`config.mk`:
```
export PLATFORM = ihp-sg13g2
export DESIGN_NAME = vram_arbiter
export DESIGN_NICKNAME = d
export VERILOG_FILES = /design/src/rtl/vram_arbiter.sv
export SDC_FILE = /design/constraint.sdc
export NUM_CORES = 1
export LEC_CHECK = 0
export ABC_CLOCK_PERIOD_IN_PS = 1100
export BUFFER_PORTS_ARGS = -buffer_cell sg13g2_buf_2
export CAP_MARGIN = 20
export CORE_AREA = 20 20 91 94
export DETAILED_ROUTE_END_ITERATION = 7
export DIE_AREA = 0 0 111 114
export HOLD_SLACK_MARGIN = 0.05
export PLACE_DENSITY = 0.86
export SYNTH_ARGS = -nofsm -noshare
export SYNTH_HDL_FRONTEND = slang
export SYNTH_SLANG_ARGS = --single-unit
```
`constraint.sdc`:
```
create_clock -name CLK_25MHZ -period 1.1 [get_ports CLK_25MHZ]
set_input_delay 0.11 -clock CLK_25MHZ [delete_from_list [all_inputs] [get_ports CLK_25MHZ]]
set_output_delay 0.11 -clock CLK_25MHZ [all_outputs]
set_load 0.005 [all_outputs]
```
`src/rtl/vram_arbiter.sv`:
```
// vram_arbiter
// Shares one single-port text RAM between three masters:
//   - video character fetch (highest priority, always granted)
//   - screen-clear sequencer (writes FILL to cells 0..CELLS-1)
//   - CPU read/write port (lowest priority, only served while idle)
//
// Ports:
//   CLK_25MHZ  : clock, all state updates on the rising edge
//   RESET      : synchronous active-high reset
//   VID_REQ/VID_ADDR                 : video fetch request and address
//   VID_VALID/VID_DATA               : video read data, one cycle after grant
//   CPU_REQ/CPU_WE/CPU_ADDR/CPU_WDATA: CPU request, held until CPU_READY
//   CPU_READY                        : CPU access performed this cycle
//   CPU_RVALID/CPU_RDATA             : CPU read data, one cycle after grant
//   CLR_START                        : one-cycle pulse that starts a clear
//   CLR_BUSY                         : high while the clear is running
//   RAM_ADDR/RAM_WE/RAM_WDATA        : RAM port, driven by the current owner
//   RAM_RDATA                        : RAM read data, one cycle latency
module vram_arbiter #(
  parameter int unsigned ADDR_W = 12,
  parameter int unsigned CELLS  = 2400,
  parameter logic [7:0]  FILL   = 8'h20
) (
  input  logic              CLK_25MHZ,
  input  logic              RESET,
  input  logic              VID_REQ,
  input  logic [ADDR_W-1:0] VID_ADDR,
  output logic              VID_VALID,
  output logic [7:0]        VID_DATA,
  input  logic              CPU_REQ,
  input  logic              CPU_WE,
  input  logic [ADDR_W-1:0] CPU_ADDR,
  input  logic [7:0]        CPU_WDATA,
  output logic              CPU_READY,
  output logic              CPU_RVALID,
  output logic [7:0]        CPU_RDATA,
  input  logic              CLR_START,
  output logic              CLR_BUSY,
  output logic [ADDR_W-1:0] RAM_ADDR,
  output logic              RAM_WE,
  output logic [7:0]        RAM_WDATA,
  input  logic [7:0]        RAM_RDATA
);

  typedef enum logic [0:0] {
    ST_IDLE  = 1'b0,
    ST_CLEAR = 1'b1
  } state_t;

  localparam logic [ADDR_W-1:0] LAST_CELL = ADDR_W'(CELLS - 1);

  state_t            state;
  logic [ADDR_W-1:0] clr_cnt;
  // rd_pend: a read was issued last cycle; rd_owner: 1 = video, 0 = CPU
  logic              rd_pend;
  logic              rd_owner;

  logic vid_grant;
  logic clr_write;
  logic cpu_grant;

  // Grants are qualified with RESET so nothing touches the RAM on the reset
  // cycle itself, which also aborts an in-flight clear without a final write.
  always_comb begin
    vid_grant = VID_REQ & ~RESET;
    clr_write = (state == ST_CLEAR) & ~VID_REQ & ~RESET;
    cpu_grant = CPU_REQ & ~VID_REQ & (state == ST_IDLE) & ~RESET;
  end

  // RAM port mux: video > clear > CPU
  always_comb begin
    RAM_ADDR  = '0;
    RAM_WE    = 1'b0;
    RAM_WDATA = '0;
    if (vid_grant) begin
      RAM_ADDR = VID_ADDR;
    end else if (clr_write) begin
      RAM_ADDR  = clr_cnt;
      RAM_WE    = 1'b1;
      RAM_WDATA = FILL;
    end else if (cpu_grant) begin
      RAM_ADDR  = CPU_ADDR;
      RAM_WE    = CPU_WE;
      RAM_WDATA = CPU_WDATA;
    end
  end

  always_ff @(posedge CLK_25MHZ) begin
    if (RESET) begin
      state    <= ST_IDLE;
      clr_cnt  <= '0;
      rd_pend  <= 1'b0;
      rd_owner <= 1'b0;
    end else begin
      rd_pend  <= vid_grant | (cpu_grant & ~CPU_WE);
      rd_owner <= vid_grant;
      case (state)
        ST_IDLE: begin
          if (CLR_START) begin
            state   <= ST_CLEAR;
            clr_cnt <= '0;
          end
        end
        ST_CLEAR: begin
          // Video cycles stall the sequencer; CLR_START is ignored here.
          if (!VID_REQ) begin
            if (clr_cnt == LAST_CELL) begin
              state   <= ST_IDLE;
              clr_cnt <= '0;
            end else begin
              clr_cnt <= clr_cnt + 1'b1;
            end
          end
        end
        default: begin
          state   <= ST_IDLE;
          clr_cnt <= '0;
        end
      endcase
    end
  end

  always_comb begin
    CPU_READY  = cpu_grant;
    CLR_BUSY   = (state == ST_CLEAR) & ~RESET;
    VID_VALID  = rd_pend & rd_owner & ~RESET;
    CPU_RVALID = rd_pend & ~rd_owner & ~RESET;
    VID_DATA   = VID_VALID  ? RAM_RDATA : '0;
    CPU_RDATA  = CPU_RVALID ? RAM_RDATA : '0;
  end

endmodule

```
==> flow_summary.yaml, run 1 <==
timing:
  fmax_mhz: 939
  finalCritPeriodShare_pct: 96.9
  rsz0062_at_grt: "true"
  hold_violations: 0
  setup_viol: 0
  final.setup_skew_ns: 0.00304
  period_needed_ns: 1.07
  slew_headroom_pct: 90.9
  drv_slew: 0
  drv_fanout: 0
  worst_pin_slew_ns: 0.228
routing:
  drtIter0Drc: 85
  via_count: 1560
  post_drt_wl_per_cell_um: 23.8
  drt-total-wl_mm: 6.87
  drcViolationCount: 0
  via_per_inst: 5.40
  firstDrtPassIters: 4
  detail-route-antenna-nets: 0
global_routing:
  grt_usage_pct: 7.21
  grt_first_pass_wirelength_mm: 9.81
  grt_pass1_vias: 1472
  grt.overflow.total: 0
  grt_max_degree: 9
  antenna_found_initial: 0
floorplan:
  die_w_um: 111
  nWellTaps: 0
  core_area_um2: 4800
  start_util_pct: 45.8
  floorplan.rows: 18
  die_y_um: 114
  io_pins: 87
  dieArea_um2: 12700
logic_synthesis:
  syn_avg_cell_area_um2: 13.4
  ys_warn_count: 1
  synth_cell_types: 31
  synth-seq-area-share_pct: 33.4
  synthesis.area_um2: 2200
  syn_inst: 164
  ys_ff_latch: 15
worst_hold_path:
  min-delay-start: "CPU_WE"
  hold_end: "rd_pend$_SDFF_PP0_"
  whs_path_depth: 3
  hp-class: "in -> reg"
setup_path:
  crit_slowest_cell: "dfrbpq_2"
  path_cells: "nor4_2 > buf_4 > buf_2 > a22oi_1 > nand2_1 > buf_2"
  setup.worst_path.class: "reg -> out"
  cp_max_fo: 5
  critPathLaunchType: "flop"
  worst-r2r-setup-slack_ns: 0.04
  arrival_ns: 0.96
  r2r_start: "clr_cnt[2]$_SDFFE_PP0P_"
  slowest_delay_ns: 0.21
  cp.required_ns: 0.99
  crit_start: "state$_SDFF_PP0_"
  path_common_cell: "buf_2"
  r2r-end: "clr_cnt[7]$_SDFFE_PP0P_"
  critPathCaptureType: "output pin"
  reg2reg_depth: 6
pwr:
  pwr-share-clk_pct: 23.6
  p_int_mw: 1.04
  p_leak_nw: 111
  p_per_area_nw_per_um2: 379
  swShare_pct: 18.4
  p_seq_share_pct: 59.5
  netSwitchingPower_uw: 233
  power.total_mw: 1.27
  power_frac_comb_pct: 16.9
  ir_drop_uv: 7320
placement:
  portBuffers: 86
  routabilityCongestion: 0.601
  hpwlAfterDp_mm: 5.55
  dp.cells: 272
clock_tree:
  htree_num_levels: 2
  insertion_delay_ns: 0.18
  cts_num_sinks: 15
  numCtsBuffers: 5
  cts_tree: "built"
  path_clk_slew_ns: 0.03
  ctsHoldBuffers: 0
  root_buffer: "buf_4"
  clk_path_buf_depth: 2
final_layout:
  layout_commonest_cell: "buf_2"
  final_cell_mix: "buf_2 (88), and2_1 (25), nand2_1 (25)"
  fin_nets: 336
  fin_util_pct: 69.8
  instances_no_fill: 289
  area_delta_synth_final_pct: 52.4
  layout-drive-gt1-share_pct: 39.1
  n_antenna_cell: 0
run_status:
  status: "complete, no violations"
flow_run:
  maxCapViolCount: 0
## kinds of logic after synthesis
kind of cell              share of synthesized area, %
and+or+nand+nor                                   40.9
AOI/OAI and AO/OA                                 13.8
buffers and inverters                             8.25
xor gates and xnor gates                          3.30
DFF                                               33.4
other                                            0.330
## per-layer routing
| metal | global-route usage [%] | routed length (um) | up-vias |
|---|---|---|---|
| Metal1 | - | - | 808 |
| Metal3 | 11.8 | 3310 | 46 |
| Metal2 | 17.8 | 3250 | 706 |
| Metal4 | 0 | 318 | 0 |
| Metal5 | 0 | 0 | - |
## flip-flops by register name, indices dropped and copies added (netlist names)
name / cells
clr_cnt: 12
state: 1
rd_pend: 1
rd_owner: 1
## area by class of cell
cell class	count	area [um2]
clock buffers	5	72.6
repair buffers	115	1100
fillers	256	1450
multi-input cells	132	1280
tie cells	15	109
flip-flops and latches	15	742
inverters	6	32.7
clock inverters	1	5.44
## power by group through the flow
stage / Clock, mW / Sequential (mW) / Combinational [mW]
after floorplan: 0 / 0.760 / 0.0897
after CTS: 0.304 / 0.756 / 0.200
after detailed placement: 0 / 0.762 / 0.190
final: 0.299 / 0.756 / 0.215
after global routing: 0.334 / 0.755 / 0.233
after global placement: 0 / 0.762 / 0.187
## worst max-delay path: cells and delay by family (launching register included)
| kind | cells | cell delay (ns) |
|---|---|---|
| and+or+nand+nor | 2 | 0.16 |
| DFF | 1 | 0.21 |
| AOI/OAI and AO/OA | 1 | 0.08 |
| buffers and inverters | 3 | 0.33 |
## synth_stat cells (all sizes together)
cell type	count	area share, %
a22oi	12	5.9
xor2	4	2.6
a221oi	3	2.0
nand2b	2	0.83
or3	4	2.4
nor2	10	3.3
nand3	4	1.7
or2	4	1.7
xnor2	1	0.66
and3	3	1.7
nor3	6	2.8
dfrbpq	15	33
nand4	5	2.5
nand2	26	8.7
nor4	4	2.5
a21oi	2	0.83
buf	10	6.8
inv	6	1.5
o21ai	8	3.3
nor2b	6	2.5
a21o	3	1.7
tiehi	1	0.33
and2	25	10
## metrics by stage
stage / worst slack (ns) / hold WS, ns / setup TNS [ns] / instance area (um2)
finish: 0.0346 / 0.150 / 0 / 3350
global route: -0.0390 / 0.136 / -0.445 / 3350
CTS: 0.000103 / 0.146 / 0 / 3220
detailed placement: 0.00374 / 0.336 / 0 / 3090
global placement: 0.0360 / 0.331 / 0 / 3090
floorplan: 0.155 / 0.258 / 0 / 2300
## worst max path at each step
stage / end / depth (start not counted)
6_report: RAM_ADDR[7] / 6
5_1_grt: clr_cnt[8]$_SDFFE_PP0P_ / 5
4_1_cts: RAM_ADDR[8] / 7
3_5_place_dp: clr_cnt[7]$_SDFFE_PP0P_ / 6
3_3_place_gp: clr_cnt[7]$_SDFFE_PP0P_ / 6
2_1_floorplan: clr_cnt[11]$_SDFFE_PP0P_ / 5
## timing repair
action	4_1_cts	5_1_grt
setup buffers	4	7
endpoints found under the setup margin	25	27
pin swaps	1	4
gates resized for setup	7	15
Note: power is estimated with default switching activity, not from simulation.
==> inputs of run 2 (changes only) <==
CORE_AREA = 20 20 109 90   (was 20 20 91 94)
DIE_AREA = 0 0 129 110   (was 0 0 111 114)
PLACE_DENSITY = 0.75   (was 0.86)
==> flow_summary.yaml, run 2 (same netlist as run 1, synthesis figures left out) <==
timing:
  drv_slew: 0
  hold_violations: 0
  setup_viol: 3
  worst_pin_slew_ns: 0.220
  slew_headroom_pct: 91.2
  period_needed_ns: 1.13
  tns_ns: -0.0410
  fmax_mhz: 887
  final.setup_skew_ns: 0.00238
  finalWorstSetupSlack_ns: -0.0270
  rsz0062_at_grt: "true"
  drv_fanout: 0
  finalCritPeriodShare_pct: 102
pwr:
  p_leak_nw: 165
  p_per_area_nw_per_um2: 376
  ir_drop_uv: 3490
worst_hold_path:
  min-delay-start: "RESET"
  whs_path_depth: 2
  hp-class: "in -> reg"
clock_tree:
  insertion_delay_ns: 0.18
  ctsHoldBuffers: 0
  clk_path_buf_depth: 2
  cts_num_sinks: 15
  root_buffer: "buf_4"
  cts_tree: "built"
  path_clk_slew_ns: 0.04
  numCtsBuffers: 5
  htree_num_levels: 2
setup_path:
  worst-r2r-setup-slack_ns: -0.03
  crit_path_end: "clr_cnt[11]$_SDFFE_PP0P_"
  cp_max_fo: 5
  reg2reg_depth: 7
  critPathCaptureType: "flop"
  r2r_start: "state$_SDFF_PP0_"
  arrival_ns: 1.17
  path_cells: "buf_1 > or2_1 > nand4_1 > buf_2 > buf_1 > or3_1 > a221oi_1"
  path_common_cell: "buf_1"
  crit_start: "state$_SDFF_PP0_"
  cp.required_ns: 1.15
  r2r-end: "clr_cnt[11]$_SDFFE_PP0P_"
  slowest_delay_ns: 0.19
  crit_slowest_cell: "dfrbpq_2"
  setup.worst_path.class: "reg -> reg"
  critPathLaunchType: "flop"
routing:
  dr_wl_metal3_mm: 3.73
  via_per_inst: 5.34
  post_drt_wl_per_cell_um: 23.6
  via_count: 1565
  drt-total-wl_mm: 6.91
  drtIter0Drc: 86
  wl_metal2_mm: 3.05
  wl_metal4_um: 128
  detail-route-antenna-nets: 0
  drcViolationCount: 0
  firstDrtPassIters: 4
final_layout:
  num-fill-cells: 333
  layout-drive-gt1-share_pct: 38.9
  regArea_um2: 737
  largest_reg_flops: 12
  multi_input_area_um2: 1300
  area_delta_synth_final_pct: 53.4
  final_cell_mix: "buf_2 (94), and2_1 (25), nand2_1 (24)"
  fin_nets: 340
  top_register: "clr_cnt"
  n_antenna_cell: 0
  instances_no_fill: 293
  layout_commonest_cell: "buf_2"
global_routing:
  grt_first_pass_wirelength_mm: 9.86
  antenna_found_initial: 0
  grt_usage_pct: 6.28
  grt.overflow.total: 0
  grt_max_degree: 9
  grt_pass1_vias: 1526
floorplan:
  io_pins: 87
  start_util_pct: 38.5
  core_area_um2: 5710
  dieArea_um2: 14200
  die_w_um: 129
  floorplan.rows: 17
  die_y_um: 110
  nWellTaps: 0
placement:
  dp.cells: 273
  portBuffers: 86
  routabilityCongestion: 0.469
  hpwlAfterDp_mm: 5.75
run_status:
  status: "finished, violations left"
  violations: "negative setup slack"
flow_run:
  maxCapViolCount: 0
==> run 2: cell types whose count changed in the layout (fill, tap and decap cells not counted), moves of 2 or more <==
| cell | before | now |
|---|---|---|
| buf_1 | 18 | 20 |
| dfrbpq_1 | 11 | 14 |
| buf_2 | 88 | 94 |
| dfrbpq_2 | 4 | 1 |
| buf_4 | 9 | 5 |
==> run 2: worst min-delay path by stage <==
| stage | to | slack, ns |
|---|---|---|
| 3_5_place_dp | clr_cnt[0]$_SDFFE_PP0P_ | 0.33 |
| 5_1_grt | rd_pend$_SDFF_PP0_ | 0.15 |
| 4_1_cts | clr_cnt[0]$_SDFFE_PP0P_ | 0.14 |
| 3_3_place_gp | clr_cnt[0]$_SDFFE_PP0P_ | 0.33 |
| 6_report | clr_cnt[0]$_SDFFE_PP0P_ | 0.14 |
| 2_1_floorplan | rd_pend$_SDFF_PP0_ | 0.26 |
==> run 2: timing repair <==
action	4_1_cts	5_1_grt
setup endpoints to repair	22	26
setup buffers	6	8
pin swaps	3	30
gates resized for setup	9	9
gates cloned	0	0
==> run 2: stage by stage <==
stage	hold slack, ns	cell area [um2]	total power, mW	util [%]	setup slack, ns
after global placement	0.326	3090	0.952	54.1	0.0711
final	0.138	3370	1.27	59.1	-0.0270
after floorplan	0.258	2300	0.849	-	0.155
after CTS	0.136	3260	1.27	57.1	0.00101
after detailed placement	0.330	3090	0.955	54.1	0.0302
after global routing	0.145	3370	1.32	59.1	-0.0945
==> run 2: critical path, delay by kind of cell, from the launching register on <==
family	cells	cell delay, ns
simple gates	3	0.39
compound gates	1	0.13
buf+inv	3	0.29
flops	1	0.19
==> run 2: layer usage <==
layer	track usage [%]	vias up	part of all wire, %
Metal1	-	818	-
Metal2	13.4	716	44
Metal3	11.8	31	54
Metal4	0	0	1.9
Metal5	0	-	0
==> run 2: final cells by class <==
class                      count  area share (%)
clock inverter                 1           0.161
multi-input combinational    132            38.6
sequential                    15            21.8
clock buffer                   5            2.15
timing repair buffer         119            33.1
inverter                       6           0.968
tie                           15            3.23
==> run 2: where the power goes <==
group,total [mW],switching [mW],internal [mW]
Combinational,0.216,0.0999,0.116
Sequential,0.754,0.00495,0.749
Clock,0.299,0.130,0.169
Total,1.27,0.235,1.03
==> inputs of run 3 (changes only) <==
CELL_PAD_IN_SITES_DETAIL_PLACEMENT = 0   (was not set)
CELL_PAD_IN_SITES_GLOBAL_PLACEMENT = 1   (was not set)
CORE_AREA = 20 20 117 96   (was 20 20 109 90)
DIE_AREA = 0 0 137 116   (was 0 0 129 110)
PLACE_DENSITY = 0.87   (was 0.75)
==> flow_summary.yaml, run 3 (same netlist as run 1, synthesis figures left out) <==
run_status:
  status: "complete, no violations"
routing:
  drt-total-wl_mm: 6.62
  firstDrtPassIters: 4
  post_drt_wl_per_cell_um: 23.4
  drtIter0Drc: 54
  detail-route-antenna-nets: 0
  via_per_inst: 5.21
  via_count: 1474
  drcViolationCount: 0
final_layout:
  multi_input_area_um2: 1280
  area_delta_synth_final_pct: 49.0
  layout_commonest_cell: "buf_2"
  top_register: "clr_cnt"
  regArea_um2: 738
  num-fill-cells: 453
  largest_reg_flops: 12
  final_cell_mix: "buf_2 (89), and2_1 (25), nand2_1 (25)"
  n_antenna_cell: 0
  fin_nets: 330
  layout-drive-gt1-share_pct: 38.5
timing:
  slew_headroom_pct: 91.7
  finalCritPeriodShare_pct: 95.8
  fmax_mhz: 949
  finalWorstSetupSlack_ns: 0.0463
  rsz0062_at_grt: "true"
  tns_ns: 0
  setup_viol: 0
  drv_fanout: 0
  drv_slew: 0
  final.setup_skew_ns: 0.00337
  hold_violations: 0
  worst_pin_slew_ns: 0.208
  period_needed_ns: 1.05
clock_tree:
  clk_path_buf_depth: 2
  cts_num_sinks: 15
  root_buffer: "buf_4"
  path_clk_slew_ns: 0.04
  numCtsBuffers: 5
  insertion_delay_ns: 0.18
  htree_num_levels: 2
  cts_tree: "built"
  ctsHoldBuffers: 0
placement:
  routabilityCongestion: 0.623
  hpwlAfterDp_mm: 5.71
  pre_cts_ws_ns: 0.0411
  portBuffers: 86
setup_path:
  setup.worst_path.class: "reg -> out"
  critPathCaptureType: "output pin"
  cp_max_fo: 7
  cp.required_ns: 0.99
  critPathLaunchType: "flop"
  arrival_ns: 0.94
global_routing:
  antenna_found_initial: 0
  grt_max_degree: 9
  grt.overflow.total: 0
  grt_usage_pct: 5.67
  grt_pass1_vias: 1527
  grt_first_pass_wirelength_mm: 10.1
flow_run:
  maxCapViolCount: 0
pwr:
  swShare_pct: 18.4
  p_per_area_nw_per_um2: 385
  p_leak_nw: 243
  p_seq_share_pct: 59.8
  netSwitchingPower_uw: 232
  p_int_mw: 1.03
  power_frac_comb_pct: 16.3
  pwr-share-clk_pct: 23.9
  ir_drop_uv: 3440
floorplan:
  core_area_um2: 6930
  die_w_um: 137
  die_y_um: 116
  floorplan.rows: 19
  start_util_pct: 31.7
  dieArea_um2: 15900
  nWellTaps: 0
  io_pins: 87
worst_hold_path:
  hp-class: "in -> reg"
## run 3: metal layers
metal   part of all wire [%]  track usage [%]  vias up  wire length (um)
Metal5                     0                0        -                 0
Metal4                  0.82                0        0                54
Metal3                    48             10.0       14              3150
Metal2                    52             13.0      663              3410
Metal1                     -                -      797                 -
## run 3: layout make-up
| type | count | share of cell area (%) |
|---|---|---|
| clock buffers | 5 | 2.21 |
| clock inverters | 1 | 0.166 |
| inverters | 6 | 0.997 |
| multi-input cells | 132 | 39.0 |
| flip-flops and latches | 15 | 22.5 |
| tie cells | 15 | 3.32 |
| repair buffers | 109 | 31.7 |
## run 3: final timing paths
check	to	cells after the start	slack, ns	start
max	RAM_ADDR[5]	7	0.05	state$_SDFF_PP0_
min	clr_cnt[0]$_SDFFE_PP0P_	2	0.14	RESET
max reg2reg	clr_cnt[11]$_SDFFE_PP0P_	4	0.06	clr_cnt[6]$_SDFFE_PP0P_
min reg2reg	clr_cnt[9]$_SDFFE_PP0P_	2	0.35	clr_cnt[9]$_SDFFE_PP0P_
## run 3: worst max-delay path, cell delays in order (launching register included)
cell and delay [ns]:
dfrbpq_2 0.22, nand2b_1 0.07, buf_4 0.09, nor2_2 0.07, buf_2 0.11, a22oi_1 0.07
nand2_1 0.05, buf_2 0.08
## run 3: through the flow
step           hold slack, ns  cells  utilization, %  total power [mW]  cell area [um2]
5_1_grt                 0.150    283            47.3              1.31             3280
6_report                0.140    283            47.3              1.26             3280
2_1_floorplan           0.258    178               -             0.849             2300
4_1_cts                 0.135    282            46.2              1.26             3200
3_5_place_dp            0.324    274            44.5             0.953             3080
3_3_place_gp            0.321    274            44.5             0.951             3080
## run 3: timing repair
item,in CTS,in global routing
setup buffers,2,1
pin swaps,1,5
gates resized for setup,7,10
endpoints found under the setup margin,20,24
## run 3: power by group through the flow
stage	clock [mW]	sequential, mW	combinational [mW]
after floorplan	0	0.760	0.0897
after global placement	0	0.761	0.190
after detailed placement	0	0.762	0.191
after CTS	0.312	0.755	0.197
after global routing	0.334	0.756	0.225
final	0.302	0.755	0.205
